Note: the PDK is modified. The flow below ran on IHP SG13G2 with a modified .lib file, in which the cells' delays, pin capacitances and power were randomly rescaled. The results are therefore not those of the original IHP SG13G2. The other PDK files (.lef, .gds, wire RC) are unchanged.

===== src/rtl/biu_bus_if.sv =====
// Handshake and bus-control bundle between the EU/queue side and the BIU bus-cycle sequencer.
interface biu_bus_if;
  logic       eu_req;
  logic       eu_wr;
  logic [2:0] eu_op;
  logic       eu_ack;
  logic       q_pop;
  logic       queue_flush;
  logic       ready;
  logic [2:0] q_count;
  logic [2:0] alu_op;
  logic       ale;
  logic       internal_rd_wr;
  logic       queue_en;
  logic       ip_en;
  logic       ip_sel;
  logic       busy;

  modport slave (
    input  eu_req, eu_wr, eu_op, q_pop, queue_flush, ready,
    output eu_ack, q_count, alu_op, ale, internal_rd_wr, queue_en, ip_en, ip_sel, busy
  );

  modport master (
    output eu_req, eu_wr, eu_op, q_pop, queue_flush, ready,
    input  eu_ack, q_count, alu_op, ale, internal_rd_wr, queue_en, ip_en, ip_sel, busy
  );
endinterface


===== src/rtl/biu_bus_controller.sv =====
// BIU bus-cycle sequencer: T1-T2-T3-(Tw)-T4 cycles, EU-over-prefetch arbitration, queue occupancy.
// Optional BIU_WAIT_STATE_EN: honour ready and insert Tw; otherwise every cycle is exactly 4 clocks.
module biu_bus_controller #(
  parameter int unsigned QUEUE_DEPTH = 6,
  parameter logic [2:0]  PREFETCH_OP = 3'b000
) (
  input  logic      clk,
  input  logic      reset,
  biu_bus_if.slave  bus
);

  typedef enum logic [2:0] {S_TI, S_T1, S_T2, S_T3, S_TW, S_T4} state_e;

  localparam logic [2:0] DEPTH = 3'(QUEUE_DEPTH);

  state_e     state_q, state_d;
  logic       cyc_eu_q, cyc_eu_d;
  logic       wr_q, wr_d;
  logic       discard_q, discard_d;
  logic [2:0] op_q, op_d;
  logic [2:0] q_count_q, q_count_d;

  logic arb_slot, grant_eu, grant_pf, kept_pf, push, pop, pf_in_flight;

  always_ff @(posedge clk) begin
    if (reset) begin
      state_q   <= S_TI;
      cyc_eu_q  <= 1'b0;
      wr_q      <= 1'b0;
      discard_q <= 1'b0;
      op_q      <= 3'b000;
      q_count_q <= 3'd0;
    end else begin
      state_q   <= state_d;
      cyc_eu_q  <= cyc_eu_d;
      wr_q      <= wr_d;
      discard_q <= discard_d;
      op_q      <= op_d;
      q_count_q <= q_count_d;
    end
  end

  // A flush arriving in T4 itself suppresses the push directly, before the discard flag could.
  assign kept_pf = (state_q == S_T4) && !cyc_eu_q && !discard_q && !bus.queue_flush;
  assign push    = kept_pf;
  assign pop     = bus.q_pop && (q_count_q != 3'd0);

  always_comb begin
    q_count_d = q_count_q;
    if (bus.queue_flush) begin
      q_count_d = 3'd0;
    end else begin
      q_count_d = q_count_q + {2'b00, push} - {2'b00, pop};
    end
  end

  // The EU request is still high during its own ack cycle, so it must not re-grant there.
  assign arb_slot = (state_q == S_TI) || (state_q == S_T4);
  assign grant_eu = arb_slot && bus.eu_req && !((state_q == S_T4) && cyc_eu_q);
  assign grant_pf = arb_slot && !grant_eu && !bus.queue_flush && (q_count_d < DEPTH);

  assign pf_in_flight = !cyc_eu_q && ((state_q == S_T1) || (state_q == S_T2) ||
                                      (state_q == S_T3) || (state_q == S_TW));

  always_comb begin
    state_d   = state_q;
    cyc_eu_d  = cyc_eu_q;
    wr_d      = wr_q;
    op_d      = op_q;
    discard_d = discard_q;

    case (state_q)
      S_TI: if (grant_eu || grant_pf) state_d = S_T1;
      S_T1: state_d = S_T2;
      S_T2: state_d = S_T3;
`ifdef BIU_WAIT_STATE_EN
      S_T3: state_d = bus.ready ? S_T4 : S_TW;
      S_TW: state_d = bus.ready ? S_T4 : S_TW;
`else
      S_T3: state_d = S_T4;
      S_TW: state_d = S_T4;
`endif
      S_T4: begin
        state_d   = (grant_eu || grant_pf) ? S_T1 : S_TI;
        discard_d = 1'b0;
      end
      default: state_d = S_TI;
    endcase

    if (grant_eu) begin
      cyc_eu_d = 1'b1;
      wr_d     = bus.eu_wr;
      op_d     = bus.eu_op;
    end else if (grant_pf) begin
      cyc_eu_d = 1'b0;
      wr_d     = 1'b0;
      op_d     = PREFETCH_OP;
    end

    if (bus.queue_flush && pf_in_flight) discard_d = 1'b1;
  end

  assign bus.busy           = (state_q != S_TI);
  assign bus.ale            = (state_q == S_T1);
  assign bus.internal_rd_wr = cyc_eu_q && wr_q &&
                              ((state_q == S_T2) || (state_q == S_T3) ||
                               (state_q == S_TW) || (state_q == S_T4));
  assign bus.eu_ack         = (state_q == S_T4) && cyc_eu_q;
  assign bus.queue_en       = kept_pf;
  assign bus.ip_en          = kept_pf || bus.queue_flush;
  assign bus.ip_sel         = kept_pf;
  assign bus.alu_op         = op_q;
  assign bus.q_count        = q_count_q;

endmodule

===== src/flat_wrapper.sv =====
// flat-port wrapper written by rule: the top's interface ports become plain ports
module biu_bus_controller_flat 
#(
  parameter int unsigned QUEUE_DEPTH = 6,
  parameter logic [2:0]  PREFETCH_OP = 3'b000
)
  (clk, reset, bus_eu_req, bus_eu_wr, bus_eu_op, bus_q_pop, bus_queue_flush, bus_ready, bus_eu_ack, bus_q_count, bus_alu_op, bus_ale, bus_internal_rd_wr, bus_queue_en, bus_ip_en, bus_ip_sel, bus_busy);
  biu_bus_if bus_i ();
  input  logic clk;
  input  logic reset;
  input wire logic [$bits(bus_i.eu_req)-1:0] bus_eu_req;
  input wire logic [$bits(bus_i.eu_wr)-1:0] bus_eu_wr;
  input wire logic [$bits(bus_i.eu_op)-1:0] bus_eu_op;
  input wire logic [$bits(bus_i.q_pop)-1:0] bus_q_pop;
  input wire logic [$bits(bus_i.queue_flush)-1:0] bus_queue_flush;
  input wire logic [$bits(bus_i.ready)-1:0] bus_ready;
  output wire logic [$bits(bus_i.eu_ack)-1:0] bus_eu_ack;
  output wire logic [$bits(bus_i.q_count)-1:0] bus_q_count;
  output wire logic [$bits(bus_i.alu_op)-1:0] bus_alu_op;
  output wire logic [$bits(bus_i.ale)-1:0] bus_ale;
  output wire logic [$bits(bus_i.internal_rd_wr)-1:0] bus_internal_rd_wr;
  output wire logic [$bits(bus_i.queue_en)-1:0] bus_queue_en;
  output wire logic [$bits(bus_i.ip_en)-1:0] bus_ip_en;
  output wire logic [$bits(bus_i.ip_sel)-1:0] bus_ip_sel;
  output wire logic [$bits(bus_i.busy)-1:0] bus_busy;
  assign bus_i.eu_req = bus_eu_req;
  assign bus_i.eu_wr = bus_eu_wr;
  assign bus_i.eu_op = bus_eu_op;
  assign bus_i.q_pop = bus_q_pop;
  assign bus_i.queue_flush = bus_queue_flush;
  assign bus_i.ready = bus_ready;
  assign bus_eu_ack = bus_i.eu_ack;
  assign bus_q_count = bus_i.q_count;
  assign bus_alu_op = bus_i.alu_op;
  assign bus_ale = bus_i.ale;
  assign bus_internal_rd_wr = bus_i.internal_rd_wr;
  assign bus_queue_en = bus_i.queue_en;
  assign bus_ip_en = bus_i.ip_en;
  assign bus_ip_sel = bus_i.ip_sel;
  assign bus_busy = bus_i.busy;
  biu_bus_controller #(.QUEUE_DEPTH(QUEUE_DEPTH), .PREFETCH_OP(PREFETCH_OP)) u_core (.clk(clk), .reset(reset), .bus(bus_i));
endmodule

===== config.mk =====
export PLATFORM = ihp-sg13g2
export DESIGN_NAME = biu_bus_controller_flat
export DESIGN_NICKNAME = d
export VERILOG_FILES = /design/src/rtl/biu_bus_if.sv /design/src/rtl/biu_bus_controller.sv /design/src/flat_wrapper.sv
export SDC_FILE = /design/constraint.sdc
export NUM_CORES = 1
export LEC_CHECK = 0
export ABC_CLOCK_PERIOD_IN_PS = 800
export BUFFER_PORTS_ARGS = -buffer_cell sg13g2_buf_2
export CORE_MARGIN = 35
export CORE_UTILIZATION = 35
export DETAILED_ROUTE_END_ITERATION = 8
export LIB_FILES = /design/modified/sg13g2_stdcell_typ_1p20V_25C.lib
export PLACE_DENSITY_LB_ADDON = 0.1
export RECOVER_POWER = 100
export SETUP_SLACK_MARGIN = 0.15
export SYNTH_ARGS = -nofsm -noshare
export SYNTH_HDL_FRONTEND = slang
export SYNTH_SLANG_ARGS = --single-unit

===== constraint.sdc =====
create_clock -name clk -period 0.8 [get_ports clk]
set_input_delay 0.04 -clock clk [delete_from_list [all_inputs] [get_ports clk]]
set_output_delay 0.04 -clock clk [all_outputs]
set_load 0.02 [all_outputs]

===== ihp-sg13g2_excerpts/config.mk =====
# Some lines of ihp-sg13g2/config.mk
# The design's config.mk overrides what is set with ?=.
export DONT_USE_CELLS += \
sg13g2_lgcp_1 \
sg13g2_sighold \
sg13g2_slgcp_1 \
sg13g2_dfrbp_2
export IO_PLACER_V ?= Metal2
export IO_PLACER_H ?= Metal3
export MIN_ROUTING_LAYER    ?= Metal2
export MAX_ROUTING_LAYER    ?= Metal5

===== ihp-sg13g2_excerpts/tech.lef =====
# Some lines of ihp-sg13g2/lef/sg13g2_tech.lef
LAYER Metal1
  TYPE ROUTING ;
  DIRECTION HORIZONTAL ;
  PITCH 0.42 ;
  WIDTH 0.16 ;
END Metal1
LAYER Metal2
  TYPE ROUTING ;
  DIRECTION VERTICAL ;
  PITCH 0.48 ;
  WIDTH 0.20 ;
END Metal2
LAYER Metal3
  TYPE ROUTING ;
  DIRECTION HORIZONTAL ;
  PITCH 0.42 ;
  WIDTH 0.20 ;
END Metal3
LAYER Metal4
  TYPE ROUTING ;
  DIRECTION VERTICAL ;
  PITCH 0.48 ;
  WIDTH 0.20 ;
END Metal4
LAYER Metal5
  TYPE ROUTING ;
  DIRECTION HORIZONTAL ;
  PITCH 0.42 ;
  WIDTH 0.20 ;
END Metal5
# Some lines of ihp-sg13g2/lef/sg13g2_stdcell.lef
SITE CoreSite
  CLASS CORE ;
  SIZE 0.48 BY 3.78 ;
END CoreSite

===== ihp-sg13g2_excerpts/setRC.tcl =====
# Some lines of ihp-sg13g2/setRC.tcl
# Resistance in kohm and capacitance in pF, per um of wire. Final timing uses extracted values instead.
set_layer_rc -layer Metal2 -resistance 2.53519E-03 -capacitance 1.69121E-04
set_layer_rc -layer Metal3 -resistance 1.54329E-03 -capacitance 1.82832E-04
set_layer_rc -layer Metal4 -resistance 6.31424E-04 -capacitance 1.66454E-04
set_layer_rc -layer Metal5 -resistance 6.84051E-04 -capacitance 8.57431E-05
set_wire_rc -signal -resistance 2.07259E-03 -capacitance 1.73072E-04
set_wire_rc -clock -resistance 2.48603E-03 -capacitance 1.44812E-04

===== ihp-sg13g2_excerpts/modified/cells.lib =====
/* Modified .lib (not the original IHP SG13G2 values) */
/* An excerpt, not the whole library; the values are the modified ones that the flow read. It holds,
   for a selection of cell families, the type with the most total area after synthesis. Some cells
   of the worst setup path after synthesis are included. Some of that path's arcs have their delay
   table, with only the index points near the path's slews and loads. Further tables are examples,
   with their first few index points only. Everything else is left out. */
/* /design/modified/sg13g2_stdcell_typ_1p20V_25C.lib (modified) */
library (sg13g2_stdcell_typ_1p20V_25C) {
  delay_model : table_lookup;
  capacitive_load_unit (1,pf);
  leakage_power_unit : "1pW";
  time_unit : "1ns";
  voltage_unit : "1V";
  input_threshold_pct_fall : 50;
  input_threshold_pct_rise : 50;
  nom_voltage : 1.2;
  output_threshold_pct_fall : 50;
  output_threshold_pct_rise : 50;
  slew_lower_threshold_pct_fall : 20;
  slew_lower_threshold_pct_rise : 20;
  slew_upper_threshold_pct_fall : 80;
  slew_upper_threshold_pct_rise : 80;
  power_lut_template (POWER_7x7ds1) {
    variable_1 : input_transition_time;
    variable_2 : total_output_net_capacitance;
  }
  lu_table_template (TIMING_DELAY_7x7ds1) {
    variable_1 : input_net_transition;
    variable_2 : total_output_net_capacitance;
  }
  power_lut_template (passive_POWER_7x1ds1) {
    variable_1 : input_transition_time;
  }
  cell (sg13g2_a21oi_1) {
    area : 9.072;
    cell_leakage_power : 69.831;
    pin (Y) {
      direction : "output";
      function : "!((A1*A2)+B1)";
      timing () {
        related_pin : "A2";
        timing_sense : negative_unate;
        timing_type : combinational;
        cell_fall (TIMING_DELAY_7x7ds1) {
          index_1 ("0.0186, 0.0966");
          index_2 ("0.001, 0.0234");
          values ( \
            "0.0223005, 0.0705039", \
            "0.0369879, 0.0895473" \
          );
        }
      }
    }
    pin (A1) {
      direction : "input";
      capacitance : 0.00382768;
    }
    pin (A2) {
      direction : "input";
      capacitance : 0.00387285;
    }
    pin (B1) {
      direction : "input";
      capacitance : 0.00365543;
    }
  }
  cell (sg13g2_and2_1) {
    area : 9.072;
    cell_leakage_power : 68.805;
    pin (X) {
      direction : "output";
      function : "(A*B)";
      timing () {
        related_pin : "A";
        timing_sense : positive_unate;
        timing_type : combinational;
        cell_rise (TIMING_DELAY_7x7ds1) {
          index_1 ("0.0186, 0.0966");
          index_2 ("0.001, 0.0234, 0.039");
          values ( \
            "0.0543639, 0.110767, 0.146604", \
            "0.0807595, 0.137961, 0.173735" \
          );
        }
      }
    }
    pin (A) {
      direction : "input";
      capacitance : 0.00302565;
    }
    pin (B) {
      direction : "input";
      capacitance : 0.00301798;
    }
  }
  cell (sg13g2_buf_16) {
    area : 45.36;
    cell_leakage_power : 609.572;
    pin (X) {
      direction : "output";
      function : "A";
      timing () {
        related_pin : "A";
        timing_sense : positive_unate;
        timing_type : combinational;
        cell_fall (TIMING_DELAY_7x7ds1) {
          index_1 ("0.0186, 0.0966, 0.174");
          index_2 ("0.001, 0.3744");
          values ( \
            "0.0486046, 0.0997612", \
            "0.0771209, 0.129274", \
            "0.0960544, 0.14978" \
          );
        }
      }
    }
    pin (A) {
      direction : "input";
      capacitance : 0.0201189;
    }
  }
  cell (sg13g2_dfrbpq_1) {
    area : 48.9888;
    cell_leakage_power : 265.468;
    pin (Q) {
      direction : "output";
      function : "IQ";
      timing () {
        related_pin : "CLK";
        timing_sense : non_unate;
        timing_type : rising_edge;
        cell_fall (TIMING_DELAY_7x7ds1) {
          index_1 ("0.0186, 0.0966, 0.174");
          index_2 ("0.001, 0.0234");
          values ( \
            "0.112628, 0.152656", \
            "0.140083, 0.180203", \
            "0.158539, 0.198638" \
          );
        }
      }
    }
    pin (CLK) {
      direction : "input";
      capacitance : 0.00282507;
      internal_power () {
        rise_power (passive_POWER_7x1ds1) {
          index_1 ("0.0186, 0.0966");
          values ( \
            "0.0210994, 0.0203616" \
          );
        }
      }
    }
    pin (D) {
      direction : "input";
      capacitance : 0.00144801;
    }
    pin (RESET_B) {
      direction : "input";
      capacitance : 0.00518839;
    }
    ff (IQ,IQN) {
      clear : "RESET_B'";
      clocked_on : "CLK";
      next_state : "D";
    }
  }
  cell (sg13g2_inv_1) {
    area : 5.4432;
    cell_leakage_power : 37.1719;
    pin (Y) {
      direction : "output";
      function : "!(A)";
      timing () {
        related_pin : "A";
        timing_sense : negative_unate;
        timing_type : combinational;
        cell_rise (TIMING_DELAY_7x7ds1) {
          index_1 ("0.0186, 0.0966");
          index_2 ("0.001, 0.0234");
          values ( \
            "0.0150122, 0.0619747", \
            "0.0290784, 0.0929867" \
          );
        }
      }
    }
    pin (A) {
      direction : "input";
      capacitance : 0.00355564;
    }
  }
  cell (sg13g2_nand2b_1) {
    area : 9.072;
    cell_leakage_power : 97.7497;
    pin (Y) {
      direction : "output";
      function : "!(!A_N*B)";
      internal_power () {
        related_pin : "B";
        rise_power (POWER_7x7ds1) {
          index_1 ("0.0186, 0.0966, 0.174");
          index_2 ("0.001, 0.0234");
          values ( \
            "0.00234264, 0.00251821", \
            "0.00217675, 0.00236696", \
            "0.00232627, 0.00229778" \
          );
        }
      }
    }
    pin (A_N) {
      direction : "input";
      capacitance : 0.00271304;
    }
    pin (B) {
      direction : "input";
      capacitance : 0.0036607;
    }
  }
  cell (sg13g2_nand3b_1) {
    area : 12.7008;
    pin (Y) {
      direction : "output";
      function : "!(!A_N*B*C)";
      timing () {
        related_pin : "A_N";
        timing_sense : positive_unate;
        timing_type : combinational;
        cell_fall (TIMING_DELAY_7x7ds1) {
          index_1 ("0.0186, 0.0966");
          index_2 ("0.001, 0.0234");
          values ( \
            "0.0548266, 0.154121", \
            "0.0775505, 0.176859" \
          );
        }
      }
    }
    pin (A_N) {
      direction : "input";
      capacitance : 0.0026893;
    }
    pin (B) {
      direction : "input";
      capacitance : 0.00359744;
    }
    pin (C) {
      direction : "input";
      capacitance : 0.00361771;
    }
  }
  cell (sg13g2_nor2_1) {
    area : 7.2576;
    cell_leakage_power : 44.7787;
    pin (Y) {
      direction : "output";
      function : "!(A+B)";
    }
    pin (A) {
      direction : "input";
      capacitance : 0.0040441;
    }
    pin (B) {
      direction : "input";
      capacitance : 0.00388235;
    }
  }
  cell (sg13g2_nor3_1) {
    area : 9.072;
    pin (Y) {
      direction : "output";
      function : "!(A+B+C)";
      timing () {
        related_pin : "B";
        timing_sense : negative_unate;
        timing_type : combinational;
        cell_rise (TIMING_DELAY_7x7ds1) {
          index_1 ("0.0186, 0.0966");
          index_2 ("0.001, 0.0234, 0.039");
          values ( \
            "0.0506434, 0.191817, 0.28892", \
            "0.0685029, 0.212215, 0.309578" \
          );
        }
      }
    }
    pin (A) {
      direction : "input";
      capacitance : 0.0040046;
    }
    pin (B) {
      direction : "input";
      capacitance : 0.00401961;
    }
    pin (C) {
      direction : "input";
      capacitance : 0.00385535;
    }
  }
  cell (sg13g2_o21ai_1) {
    area : 9.072;
    cell_leakage_power : 63.32;
    pin (Y) {
      direction : "output";
      function : "!((A1+A2)*B1)";
      timing () {
        related_pin : "A1";
        timing_sense : negative_unate;
        timing_type : combinational;
        cell_rise (TIMING_DELAY_7x7ds1) {
          index_1 ("0.0186, 0.0966, 0.174");
          index_2 ("0.001, 0.0234, 0.039");
          values ( \
            "0.0421101, 0.140885, 0.20852", \
            "0.0600694, 0.1613, 0.229113", \
            "0.0717469, 0.178772, 0.246833" \
          );
        }
      }
      internal_power () {
        related_pin : "B1";
        rise_power (POWER_7x7ds1) {
          index_1 ("0.0186, 0.0966, 0.174");
          index_2 ("0.001, 0.0234, 0.039");
          values ( \
            "0.00234755, 0.00305944, 0.00304888", \
            "0.00213496, 0.00273227, 0.00278629", \
            "0.00234049, 0.00253175, 0.00272076" \
          );
        }
      }
    }
    pin (A1) {
      direction : "input";
      capacitance : 0.00438302;
    }
    pin (A2) {
      direction : "input";
      capacitance : 0.00434278;
    }
    pin (B1) {
      direction : "input";
      capacitance : 0.00417252;
    }
  }
  cell (sg13g2_or2_1) {
    area : 9.072;
    cell_leakage_power : 102.257;
    pin (X) {
      direction : "output";
      function : "(A+B)";
      timing () {
        related_pin : "A";
        timing_sense : positive_unate;
        timing_type : combinational;
        cell_rise (TIMING_DELAY_7x7ds1) {
          index_1 ("0.174, 0.3294, 0.6408");
          index_2 ("0.001, 0.0234, 0.039");
          values ( \
            "0.077548, 0.12201, 0.150684", \
            "0.100444, 0.146158, 0.174763", \
            "0.131166, 0.181911, 0.210151" \
          );
        }
      }
    }
    pin (A) {
      direction : "input";
      capacitance : 0.00246875;
    }
    pin (B) {
      direction : "input";
      capacitance : 0.00229712;
    }
  }
  cell (sg13g2_tiehi) {
    area : 7.2576;
    cell_leakage_power : 27.8717;
    pin (L_HI) {
      direction : "output";
      function : "1";
    }
  }
  cell (sg13g2_xnor2_1) {
    area : 14.5152;
    cell_leakage_power : 114.913;
    pin (Y) {
      direction : "output";
      function : "!(A^B)";
      timing () {
        related_pin : "A";
        timing_sense : non_unate;
        timing_type : combinational;
        cell_rise (TIMING_DELAY_7x7ds1) {
          index_1 ("0.0186, 0.0966, 0.174");
          index_2 ("0.001, 0.0234, 0.039");
          values ( \
            "0.0489565, 0.167773, 0.248712", \
            "0.073744, 0.196725, 0.277991", \
            "0.0891425, 0.22173, 0.303699" \
          );
        }
      }
    }
    pin (A) {
      direction : "input";
      capacitance : 0.00640884;
    }
    pin (B) {
      direction : "input";
      capacitance : 0.00580067;
    }
  }
}

The following results are with the modified .lib, not the original.
## Word level (Yosys, flattened, before mapping)

Index checks and enable logic that the tools add are counted.

- Input bits: 10
- Logic and storage cells: 60
- Register bits after elaboration: 12
- Output and inout port bits: 13

- Muxes and demuxes: 11
- Equal/unequal tests: 6
- Magnitude comparators: 1
- Reductions and logical operators: 34
- Add/sub/neg operators: 2

Operators by type and width:

| operator | count |
|---|---|
| 3-bit one-hot mux with 5 select lines | 1 |
| 1-bit logical AND | 14 |
| 3-bit two-way mux | 4 |
| 1-bit logical OR | 9 |
| 3-bit by 2-bit equality test with 1-bit output, second input constant | 2 |
| 3-bit equality test, second input constant | 2 |
| 1-bit two-way mux | 6 |
| 3-bit nonzero test | 2 |
| 1-bit logical NOT | 5 |
| 2-bit nonzero test | 2 |
| 3-bit by 1-bit adder with 3-bit output | 1 |
| 3-bit by 1-bit equality test with 1-bit output, second input constant | 1 |
| 3-bit logical NOT | 1 |
| 3-bit < comparator, second input constant | 1 |
| 3-bit by 1-bit subtractor with 3-bit output | 1 |
| 2-bit != test, second input constant | 1 |
| 2-bit OR reduction | 1 |

## Depth between registers and ports, before layout

- Word-level depth: 12
- Gate-level depth with buffers: 7
- Mapped depth without buffers: 6

## Worst setup path after synthesis

No wires, ideal clock.

- Path kind: register -> register
- Start: reg u_core.state_q[1]
- End: reg u_core.q_count_q[2], in the netlist u_core.bus.q_count[2]
- Stages on the path, launching flop included: 7
- Data required time: 710 ps
- Slack: -25 ps
- Period minus slack after synthesis: 825 ps
- Buffers on the path: 1
- Setup time: 90 ps
- Data arrival time: 735 ps
- Cell sequence: dfrbpq_1 -> buf_16 -> nand3b_1 -> nor3_2 -> or2_1 -> a21oi_1 -> nor3_1

- Word-level cells in the longest chain between the ends: 7

RTL lines:

| what | line | source |
|---|---|---|
| start: declaration | biu_bus_controller.sv:16 | `state_e state_q, state_d;` |
| start signal: assignment | biu_bus_controller.sv:34 | `state_q <= state_d;` |
| 3-bit equality test | biu_bus_controller.sv:44 | `assign kept_pf = (state_q == S_T4) && !cyc_eu_q && !discard_q && !bus.queue_flush;` |
| 1-bit logical AND (3 in a row) | biu_bus_controller.sv:44 |  |
| net bus_ip_sel | flat_wrapper.sv:24 | `output wire logic [$bits(bus_i.ip_sel)-1:0] bus_ip_sel;` |
| 3-bit by 1-bit adder with 3-bit output | biu_bus_controller.sv:53 | `q_count_d = q_count_q + {2'b00, push} - {2'b00, pop};` |
| 3-bit by 1-bit subtractor with 3-bit output | biu_bus_controller.sv:53 |  |
| 3-bit two-way mux | biu_bus_controller.sv:50 | `if (bus.queue_flush) begin` |
| end signal: assignment | biu_bus_controller.sv:39 | `q_count_q <= q_count_d;` |
| end: declaration | biu_bus_controller.sv:21 | `logic [2:0] q_count_q, q_count_d;` |

The timed path passes the listed nets, and every way through them passes these cells.
A chain may end at the register's enable or synchronous reset.

## Worst setup path after layout

- Start: reg u_core.state_q[0]
- End: reg u_core.q_count_q[1], in the netlist u_core.bus.q_count[1]

- Word-level cells in the longest chain between the ends: 7

RTL lines:

| what | line |
|---|---|
| 3-bit equality test | biu_bus_controller.sv:44 |
| 1-bit logical AND (3 in a row) | biu_bus_controller.sv:44 |
| 3-bit by 1-bit adder with 3-bit output | biu_bus_controller.sv:53 |
| 3-bit by 1-bit subtractor with 3-bit output | biu_bus_controller.sv:53 |
| 3-bit two-way mux | biu_bus_controller.sv:50 |

Every way passes these cells.

## The excerpt's cells in the synthesized netlist

Instances and area:

| cell type | count | area (µm²) |
|---|---|---|
| dfrbpq_1 | 12 | 587.9 |
| nand2b_1 | 12 | 108.9 |
| o21ai_1 | 10 | 90.7 |
| nor2_1 | 9 | 65.3 |
| nor3_1 | 7 | 63.5 |
| a21oi_1 | 5 | 45.4 |
| buf_16 | 1 | 45.4 |
| inv_1 | 7 | 38.1 |
| xnor2_1 | 2 | 29.0 |
| or2_1 | 3 | 27.2 |
| nand3b_1 | 2 | 25.4 |
| and2_1 | 2 | 18.1 |
| tiehi | 1 | 7.3 |
| other types (14) | 29 | 315.6 |
| all cells | 102 | 1467.8 |

## Worst setup path after synthesis, arc by arc

No wires, ideal clock.

- Path kind: register -> register
- Clock arrival at the launching flip-flop: 0.0000 ns

Arc by arc:

| cell type | arc | transitions | slew at the input (ns) | fanout | load (pF) | cell delay (ns) |
|---|---|---|---|---|---|---|
| dfrbpq_1 | CLK->Q | rise->fall | 0.0000 | 1 | 0.0198 | 0.1396 |
| buf_16 | A->X | fall->fall | 0.0499 | 9 | 0.0378 | 0.0651 |
| nand3b_1 | A_N->Y | fall->fall | 0.0185 | 4 | 0.0220 | 0.1477 |
| nor3_2 | B->Y | fall->rise | 0.1472 | 6 | 0.0395 | 0.1997 |
| or2_1 | A->X | rise->rise | 0.2001 | 2 | 0.0077 | 0.0947 |
| a21oi_1 | A2->Y | rise->fall | 0.0309 | 1 | 0.0040 | 0.0312 |
| nor3_1 | B->Y | fall->rise | 0.0324 | 1 | 0.0014 | 0.0566 |

- Data arrival time: 0.7346 ns
- Data required time: 0.7100 ns
- Slack: -0.0246 ns

The following results are with the modified .lib, not the original.
==> results.toml <==
[outcome]
outcome = "finished, final reports clean"

[floorplanning]
std_cell_rows = 16
die_w_um = 135
fp.dieH_um = 135
initial_utilization_pct = 37.7
ios = 23
core_region_area_sq_um = 3890
well_tap_count = 0
die_area_sq_um = 18200

[critical_path]
required_ns = 0.86
max_stage_delay_ns = 0.16
worstPathArrival_ns = 0.78
cp-end-kind = "flop"
cp_max_fo = 4
crit_slowest_cell = "dfrbpq_1"
cpMostUsedCell = "buf_2"
path_class = "reg2reg"
cp-start-kind = "flop"
worstPathCellList = "nand3b_1 -> buf_2 -> nor3_2 -> buf_2 -> buf_1 -> nor3_1 -> o21ai_1 -> a21oi_1"

[cts]
root_buffer = "buf_2"
htree_levels = 1
clk_pin_slew_ns = 0.06
clock_latency_ns = 0.14
cts_buffers = 3
tritoncts = "built"
cts_buffer_depth = 2
clock-sinks = 12

[yosys]
synth.ff_latch_count = 12
syn_avg_cell_area_sq_um = 14.4
yosys_warnings = 1
synth.cell_area_sq_um = 1470
synth_cells = 102
synth.distinct_cells = 27
ys_top_cells_by_area = "dfrbpq_1 (40%), nand2b_1 (7.4%), o21ai_1 (6.2%)"
yosysSeqAreaShare_pct = 40.1
yosysTopAreaCell = "dfrbpq_1"
synth_top_area_share_pct = 40.1

[pwr]
swShare_pct = 22.0
internal_power_mw = 2.58
p_comb_share_pct = 32.4
powerDensity_nw_per_um2 = 1720
p_sw_uw = 727
total_leakage_power_nw = 61.4
peakVddDrop_mv = 7.04
seq_power_share_pct = 59.5
clkPwrFrac_pct = 8.1

[finish]
syn2layout_area_growth_pct = 31.3
nNetsFinal = 171
fin_cells = 160
antennaDiodeCount = 0
drive_gt1_share_pct = 21.3

[global_routing]
grt-ovfl-total = 0
grt_start_max_net_pins = 9
track_usage_pct = 2.54
grt_antenna_before_repair = 0
grt_pass1_vias = 830
grt_pass1_wl_um = 5090

[sta]
worst_pin_slew_ns = 0.130
setup_tns_ns = 0
drv_fanout = 0
fmax_mhz = 1390
fin_worst_skew_ns = 0.00703
slew_violations = 0
final-setup-viol-count = 0
rsz0062_at_grt = "true"
period_needed_ns = 0.718
final_hold_viol_count = 0
timing.final.crit_share_pct = 89.7
max_slew_margin_pct = 94.8

[place]
place.port_buffers = 21
place_hpwl_um = 2640
gp_congestion = 0.495
dp_cells = 141

[drt]
routed_wl_um = 3430
route.vias.total = 814
wire_per_inst_um = 21.4
drc = 0
first_pass_iters = 4
viasPerCell = 5.09
drtIter0Drc = 16
postRouteAntennaNets = 0

[job]
drv_cap = 0

[min_path]
hold_class = "in2reg"
[what timing repair did]
| action | CTS | global route |
|---|---|---|
| hold buffers | 0 | 0 |
| pin swaps | 7 | 5 |
| gates resized for setup | 7 | 9 |
| endpoints found under the setup margin | 15 | 16 |
| setup buffers | 7 | 8 |
[final cells by class]
| type | count | area [sq um] |
|---|---|---|
| clock buffer | 4 | 34.5 |
| fill | 262 | 1960 |
| inverter | 7 | 38.1 |
| multi-input combinational | 77 | 755 |
| sequential | 12 | 591 |
| tie | 12 | 87.1 |
| timing repair buffer | 48 | 421 |
[state kept, by name, indices dropped and copies added, names as in the netlist]
register	cells
u_core.bus.q_count	3
u_core.state_q	3
u_core.wr_q	1
u_core.cyc_eu_q	1
u_core.discard_q	1
u_core.bus.alu_op	3
[Yosys cell counts]
master / n
buf_16: 1
and3_1: 1
xnor2_1: 2
tiehi: 1
nand3_1: 4
a221oi_1: 2
buf_8: 1
inv_1: 7
nor3_2: 1
nor2_1: 9
and2_1: 2
nor4_1: 1
a21oi_1: 5
o21ai_1: 10
a21oi_2: 1
nand3b_1: 2
xor2_1: 1
dfrbpq_1: 12
buf_1: 3
or4_1: 1
a22oi_1: 2
or2_1: 3
nand2_1: 7
nor2b_1: 3
nor4_2: 1
nor3_1: 7
nand2b_1: 12
[worst max-delay path, delay by kind of cell, from the launching register on]
kind | cells | cell delay [ns]
buffers and inverters | 3 | 0.22
and+or+nand+nor | 3 | 0.17
DFF | 1 | 0.16
AOI/OAI and AO/OA | 2 | 0.09
[power groups by stage]
stage	registers [mW]	clock network, mW	logic, mW
after detailed placement	2.02	0	0.861
final	1.97	0.269	1.07
after floorplan	2.02	0	0.700
after global routing	1.98	0.298	1.15
after global placement	2.02	0	0.855
after CTS	1.99	0.283	0.938
[path summary, 6_finish.rpt]
path	from	to	slack, ns	cells past startpoint
min reg2reg	u_core.discard_q$_SDFFE_PP0P_	u_core.discard_q$_SDFFE_PP0P_	0.22	2
max	u_core.state_q[0]$_SDFFE_PP0P_	u_core.bus.q_count[1]$_SDFF_PP0_	0.08	8
min	bus_eu_wr	u_core.wr_q$_SDFFE_PP0P_	0.02	3
max reg2reg	u_core.state_q[0]$_SDFFE_PP0P_	u_core.bus.q_count[1]$_SDFF_PP0_	0.08	8
[through the flow]
step                hold slack (ns)  power [mW]  worst slack [ns]  util [%]  cell area, sq um
floorplan                     0.106        2.72           0.00408         -              1550
global placement              0.156        2.88            0.0355      44.7              1740
detailed placement            0.158        2.88            0.0349      44.7              1740
CTS                          0.0111        3.21            0.0623      47.6              1850
global route                 0.0118        3.43            0.0180      49.5              1930
finish                       0.0181        3.31            0.0822      49.5              1930
[logic make-up after synthesis]
kind of cell	after synthesis	share of synthesized area (%)
AO/OA/AOI/OAI	20	13.7
XOR/XNOR	3	2.97
buffers and inverters	12	8.78
flip-flops	12	40.1
other	1	0.494
AND/OR/NAND/NOR	54	34.0
[placed cells by master, fill, tap and decap left out]
cell	count
a21oi_1	5
a21oi_2	1
a221oi_1	2
a22oi_1	2
and2_1	2
and3_1	1
buf_1	25
buf_2	25
buf_8	2
dfrbpq_1	10
dfrbpq_2	2
inv_1	7
nand2_1	7
nand2b_1	12
nand3_1	4
nand3b_1	2
nor2_1	8
nor2_2	1
nor2b_1	3
nor3_1	6
nor3_2	2
nor4_1	1
nor4_2	1
o21ai_1	10
or2_1	3
or4_1	1
tiehi	12
xnor2_1	2
xor2_1	1
[metal layers]
metal   global-route usage (%)  wire length (um)  share of wire, %
Metal5                       0                 0                 0
Metal4                       0                23              0.67
Metal3                    4.11              1450                42
Metal2                    6.28              1960                57
(Power assumes the default switching activity.)
